--- config.mk ---
export PLATFORM = ihp-sg13g2
export DESIGN_NAME = imem_loader
export DESIGN_NICKNAME = d
export VERILOG_FILES = /design/src/rtl/imem_loader.sv
export SDC_FILE = /design/constraint.sdc
export NUM_CORES = 1
export LEC_CHECK = 0
export BUFFER_PORTS_ARGS = -buffer_cell sg13g2_buf_4
export CORE_AREA = 20 20 222 145
export DETAILED_ROUTE_END_ITERATION = 8
export DIE_AREA = 0 0 242 165
export HOLD_SLACK_MARGIN = 0.1
export PLACE_DENSITY = 0.83
export RECOVER_POWER = 50
export SKIP_CTS_REPAIR_TIMING = 1
export SLEW_MARGIN = 20
export SYNTH_ARGS = -nofsm -noshare
export SYNTH_HDL_FRONTEND = slang
export SYNTH_SLANG_ARGS = --single-unit
--- constraint.sdc ---
create_clock -name clk -period 2.1 [get_ports clk]
set_clock_uncertainty 0.1 [all_clocks]
set_input_delay 0.42 -clock clk [delete_from_list [all_inputs] [get_ports clk]]
set_output_delay 0.42 -clock clk [all_outputs]
set_load 0.01 [all_outputs]
--- src/rtl/imem_loader.sv ---
// Instruction-memory loader: turns a length-prefixed byte stream into 32-bit RAM writes
// and holds the core in reset until the new program is fully written.
module imem_loader #(
  parameter int          DEPTH     = 1024,
  parameter logic [31:0] BASE_ADDR = 32'h0000_0000
) (
  input  logic        clk,
  input  logic        rst,
  input  logic        start,
  input  logic        in_valid,
  input  logic [7:0]  in_byte,
  output logic        in_ready,
  output logic        mem_we,
  output logic [31:0] mem_addr,
  output logic [31:0] mem_wdata,
  output logic        cpu_hold,
  output logic        done,
  output logic        load_err
);

  typedef enum logic [2:0] {
    S_IDLE,
    S_LEN_HI,
    S_LEN_LO,
    S_DATA,
    S_WRITE,
    S_DONE,
    S_ERR
  } state_t;

  state_t      r_state;
  state_t      w_next;

  logic [15:0] r_len;
  logic [15:0] r_word_cnt;
  logic [1:0]  r_byte_cnt;
  logic [23:0] r_asm;
  logic [31:0] r_addr;
  logic [31:0] r_mem_addr;
  logic [31:0] r_mem_wdata;

  logic        w_xfer;
  logic        w_start_ok;
  logic [15:0] w_len_full;
  logic        w_len_zero;
  logic        w_len_over;
  logic        w_last_word;

  assign w_xfer      = in_valid && in_ready;
  assign w_start_ok  = start && ((r_state == S_IDLE) || (r_state == S_ERR));
  assign w_len_full  = {r_len[15:8], in_byte};
  assign w_len_zero  = (w_len_full == 16'd0);
  assign w_len_over  = ({16'd0, w_len_full} > 32'(DEPTH));
  assign w_last_word = ((r_word_cnt + 16'd1) == r_len);

  assign mem_addr  = r_mem_addr;
  assign mem_wdata = r_mem_wdata;

  always_ff @(posedge clk) begin
    if (rst) r_state <= S_IDLE;
    else     r_state <= w_next;
  end

  always_comb begin
    w_next   = r_state;
    in_ready = 1'b0;
    mem_we   = 1'b0;
    cpu_hold = 1'b0;
    done     = 1'b0;
    load_err = 1'b0;
    case (r_state)
      S_IDLE: begin
        if (start) w_next = S_LEN_HI;
      end
      S_LEN_HI: begin
        in_ready = 1'b1;
        cpu_hold = 1'b1;
        if (in_valid) w_next = S_LEN_LO;
      end
      S_LEN_LO: begin
        in_ready = 1'b1;
        cpu_hold = 1'b1;
        if (in_valid) begin
          if (w_len_zero)      w_next = S_DONE;
          else if (w_len_over) w_next = S_ERR;
          else                 w_next = S_DATA;
        end
      end
      S_DATA: begin
        in_ready = 1'b1;
        cpu_hold = 1'b1;
        if (in_valid && (r_byte_cnt == 2'd3)) w_next = S_WRITE;
      end
      S_WRITE: begin
        mem_we   = 1'b1;
        cpu_hold = 1'b1;
        w_next   = w_last_word ? S_DONE : S_DATA;
      end
      S_DONE: begin
        done     = 1'b1;
        cpu_hold = 1'b1;
        w_next   = S_IDLE;
      end
      S_ERR: begin
        load_err = 1'b1;
        if (start) w_next = S_LEN_HI;
      end
      default: w_next = S_IDLE;
    endcase
  end

  // Datapath: length capture, word assembly, write address/data staging.
  always_ff @(posedge clk) begin
    if (rst) begin
      r_len       <= 16'd0;
      r_word_cnt  <= 16'd0;
      r_byte_cnt  <= 2'd0;
      r_asm       <= 24'd0;
      r_addr      <= BASE_ADDR;
      r_mem_addr  <= 32'd0;
      r_mem_wdata <= 32'd0;
    end else begin
      if (w_start_ok) begin
        r_addr     <= BASE_ADDR;
        r_word_cnt <= 16'd0;
        r_byte_cnt <= 2'd0;
      end
      if ((r_state == S_LEN_HI) && w_xfer) r_len[15:8] <= in_byte;
      if ((r_state == S_LEN_LO) && w_xfer) r_len[7:0]  <= in_byte;
      if ((r_state == S_DATA) && w_xfer) begin
        r_asm      <= {r_asm[15:0], in_byte};
        r_byte_cnt <= r_byte_cnt + 2'd1;
        // Stage the word on the 4th byte so it is on the bus during WRITE.
        if (r_byte_cnt == 2'd3) begin
          r_mem_addr  <= r_addr;
          r_mem_wdata <= {r_asm, in_byte};
        end
      end
      if (r_state == S_WRITE) begin
        r_addr     <= r_addr + 32'd4;
        r_word_cnt <= r_word_cnt + 16'd1;
      end
    end
  end

endmodule

==> flow_metrics.py <==
metrics = {
    "placement": {
        "port_buffers": 78,
        "hpwl_um": 21400,
        "gp_congestion": 0.496,
    },
    "clock_network": {
        "cts_root_buffer": "buf_8",
        "clk_pin_slew_ns": 0.03,
        "htreeDepth": 5,
        "clock_sinks": 153,
        "cts-buffers-inserted": 49,
        "cts_buffer_depth": 3,
        "cts_tree": "done",
        "clk_latency_ns": 0.36,
    },
    "critical_path": {
        "critPathRequiredTime_ns": 2.25,
        "critPathArrivalTime_ns": 2.08,
        "crit_path_top_delay_cell": "nor3_1",
        "r2r.worst_path.cells": 7,
        "start_kind": "register",
        "rr_endpoint": "r_state[1]$_SDFFE_PP0P_",
        "crit_type": "register to register",
        "crit_fanout": 8,
        "reg2reg_from": "r_word_cnt[4]$_SDFFE_PP0P_",
        "path_cells": "nand4_1 -> buf_1 -> nor3_1 -> nand4_1 -> a21oi_1 -> nand4_1 -> a21o_1",
        "cp_common_cell": "nand4_1",
        "crit_path_max_incr_delay_ns": 0.40,
        "critical_path.endpoint_type": "register",
        "r2r_setup_slack_ns": 0.17,
    },
    "die": {
        "die_x_um": 242,
        "start_util_pct": 58.5,
        "ios": 81,
        "die_h_um": 165,
        "core-area_um2": 24400,
        "row_count": 32,
        "tap_cells": 0,
        "die_area_um2": 39900,
    },
    "cells_and_area": {
        "layout_commonest_cell": "nand2_1",
        "post-route-util_pct": 72.3,
        "seq_area_um2": 7500,
        "fillerInstances": 1132,
        "diodes": 0,
        "layout_common_cells": "nand2_1, dfrbpq_1, tiehi",
        "multiInputGateArea_um2": 5870,
        "nets": 1195,
        "drive_gt1_share_pct": 5.72,
        "area_growth_pct": 23.5,
    },
    "timing": {
        "setup_viol": 0,
        "min_period_over_period_pct": 92.1,
        "maxSlewViolCount": 0,
        "holdWs_ns": 0.143,
        "fin_setup_tns_ns": 0,
        "hold_viol": 0,
        "finalCriticalPeriod_ns": 1.93,
        "tightest_slew_ns": 0.556,
        "slew_headroom_pct": 77.8,
        "grt_setup_unrepaired": "no",
        "fmax_mhz": 517,
        "fanout_violations": 1,
    },
    "detailed_routing": {
        "drc_errors": 0,
        "drtIter0Drc": 319,
        "metal2_length_um": 14700,
        "drtPass1Iterations": 4,
        "ant_nets": 0,
        "wl_metal3_um": 13000,
        "postRouteWirelength_um": 28700,
        "routedWlPerCell_um": 24.2,
        "via_count": 6708,
        "via_per_inst": 5.65,
        "wl_metal4_um": 915,
    },
    "power": {
        "combPwrFrac_pct": 8.3,
        "p_int_w": 0.00654,
        "powerDensity_nw_per_um2": 456,
        "cellLeakagePower_nw": 514,
        "ir_drop_mv": 7.18,
        "switching_share_pct": 18.7,
        "pwr-share-seq_pct": 50.9,
        "power.share.clock_pct": 40.8,
        "power_switching_w": 0.00150,
    },
    "synthesis": {
        "synth_area_leader_cell": "dfrbpq_1",
        "yosysUniqueCellTypes": 35,
        "synth_area_um2": 14300,
        "synth.area.top_cells": "dfrbpq_1, nand2_1, a21oi_1",
        "yosysTopAreaCellShare_pct": 52.5,
        "synth_seq_cells": 153,
        "synth_cells": 894,
        "synth_warnings": 1,
        "ys_seq_area_share_pct": 52.5,
        "syn_area_per_cell_um2": 16.0,
    },
    "hold_path": {
        "hold_path.startpoint": "rst",
        "hold_path_end": "mem_addr[29]$_SDFFE_PP0P_",
        "min_path_cells": 2,
        "min_path_type": "input port to register",
    },
    "global_route": {
        "grt_use_metal2_pct": 24.2,
        "grt_max_degree": 17,
        "grt_pass1_vias": 7033,
        "metal4_usage_pct": 0.373,
        "grt.busiest_layer": "Metal2",
        "grt_usage_pct": 9.79,
        "grt.overflow.total": 0,
        "grt_util_metal3_pct": 15.7,
        "grt_pass1_wl_um": 46200,
        "antenna_found_initial": 0,
    },
    "run_status": {
        "outcome": "finished, violations left",
        "violations": "fanout limit",
    },
    "flow_run": {
        "maxCapViolCount": 0,
    },
}
==> cells in the mapped netlist, drive strengths merged <==
cell,number
nand3,21
xnor2,15
a21oi,143
and2,10
a21o,6
nor2,52
a22oi,5
nand2b,11
and4,7
nor3,17
or4,1
nand4,9
xor2,4
and3,8
a221oi,7
dfrbpq,153
nand3b,13
o21ai,24
tielo,1
or2,2
tiehi,1
nor4,6
nand2,250
or3,6
inv,20
buf,71
mux2,20
nor2b,11
==> metrics by stage <==
step,power (W),std cells,area (µm²),setup slack [ns]
6_report,0.00804,1188,17600,0.167
3_3_place_gp,0.00476,1132,16300,0.409
4_1_cts,0.00805,1188,17900,0.112
3_5_place_dp,0.00477,1132,16300,0.280
5_1_grt,0.00826,1188,17600,0.0479
2_1_floorplan,0.00457,1047,15400,0.552
==> sequential cells by signal, summed over array words and instances (netlist names) <==
signal	flops
mem_addr	30
mem_wdata	32
r_addr	30
r_asm	24
r_byte_cnt	2
r_len	16
r_state	3
r_word_cnt	16
==> kinds of logic after synthesis <==
logic type | Yosys count | synth area share (%)
other | 2 | 0.102
multiplexers | 20 | 2.54
flip-flops | 153 | 52.5
AND/OR/NAND/NOR | 424 | 24.5
AO/OA/AOI/OAI | 185 | 12.2
buffers and inverters | 91 | 6.20
XOR/XNOR | 19 | 1.93
==> metal layers <==
layer	part of all wire, %	up-vias
Metal5	0.10	-
Metal4	3.2	2
Metal3	45	143
Metal2	51	3027
Metal1	-	3536
==> critical path: cells and delay by family (launching register included) <==
family | cells | cell delay [ns]
AO/OA/AOI/OAI | 2 | 0.26
buffers and inverters | 1 | 0.14
flip-flops | 1 | 0.27
AND/OR/NAND/NOR | 4 | 1.05
==> power groups by stage <==
stage	Sequential, W	Clock, W	Combinational [W]
finish	0.00409	0.00328	0.000667
global route	0.00410	0.00342	0.000741
CTS	0.00409	0.00329	0.000659
detailed placement	0.00412	0	0.000649
global placement	0.00412	0	0.000640
floorplan	0.00411	0	0.000462
==> worst max path at each step <==
stage / start / endpoint / slack (ns)
detailed placement: r_state[1]$_SDFFE_PP0P_ / r_addr[26]$_SDFFE_PP0P_ / 0.28
global placement: in_valid / mem_wdata[6]$_SDFFE_PP0P_ / 0.41
finish: r_word_cnt[4]$_SDFFE_PP0P_ / r_state[1]$_SDFFE_PP0P_ / 0.17
CTS: r_state[1]$_SDFFE_PP0P_ / mem_we / 0.11
floorplan: r_word_cnt[1]$_SDFFE_PP0P_ / r_state[1]$_SDFFE_PP0P_ / 0.55
global route: r_word_cnt[4]$_SDFFE_PP0P_ / r_state[2]$_SDFFE_PP0P_ / 0.05
==> cell type report <==
type | instances | area share [%]
multi-input combinational | 648 | 33.3
clock buffer | 49 | 8.54
tie | 155 | 6.38
clock inverter | 7 | 0.216
timing repair buffer | 156 | 8.38
inverter | 20 | 0.618
sequential | 153 | 42.5
(Power assumes the default switching activity.)
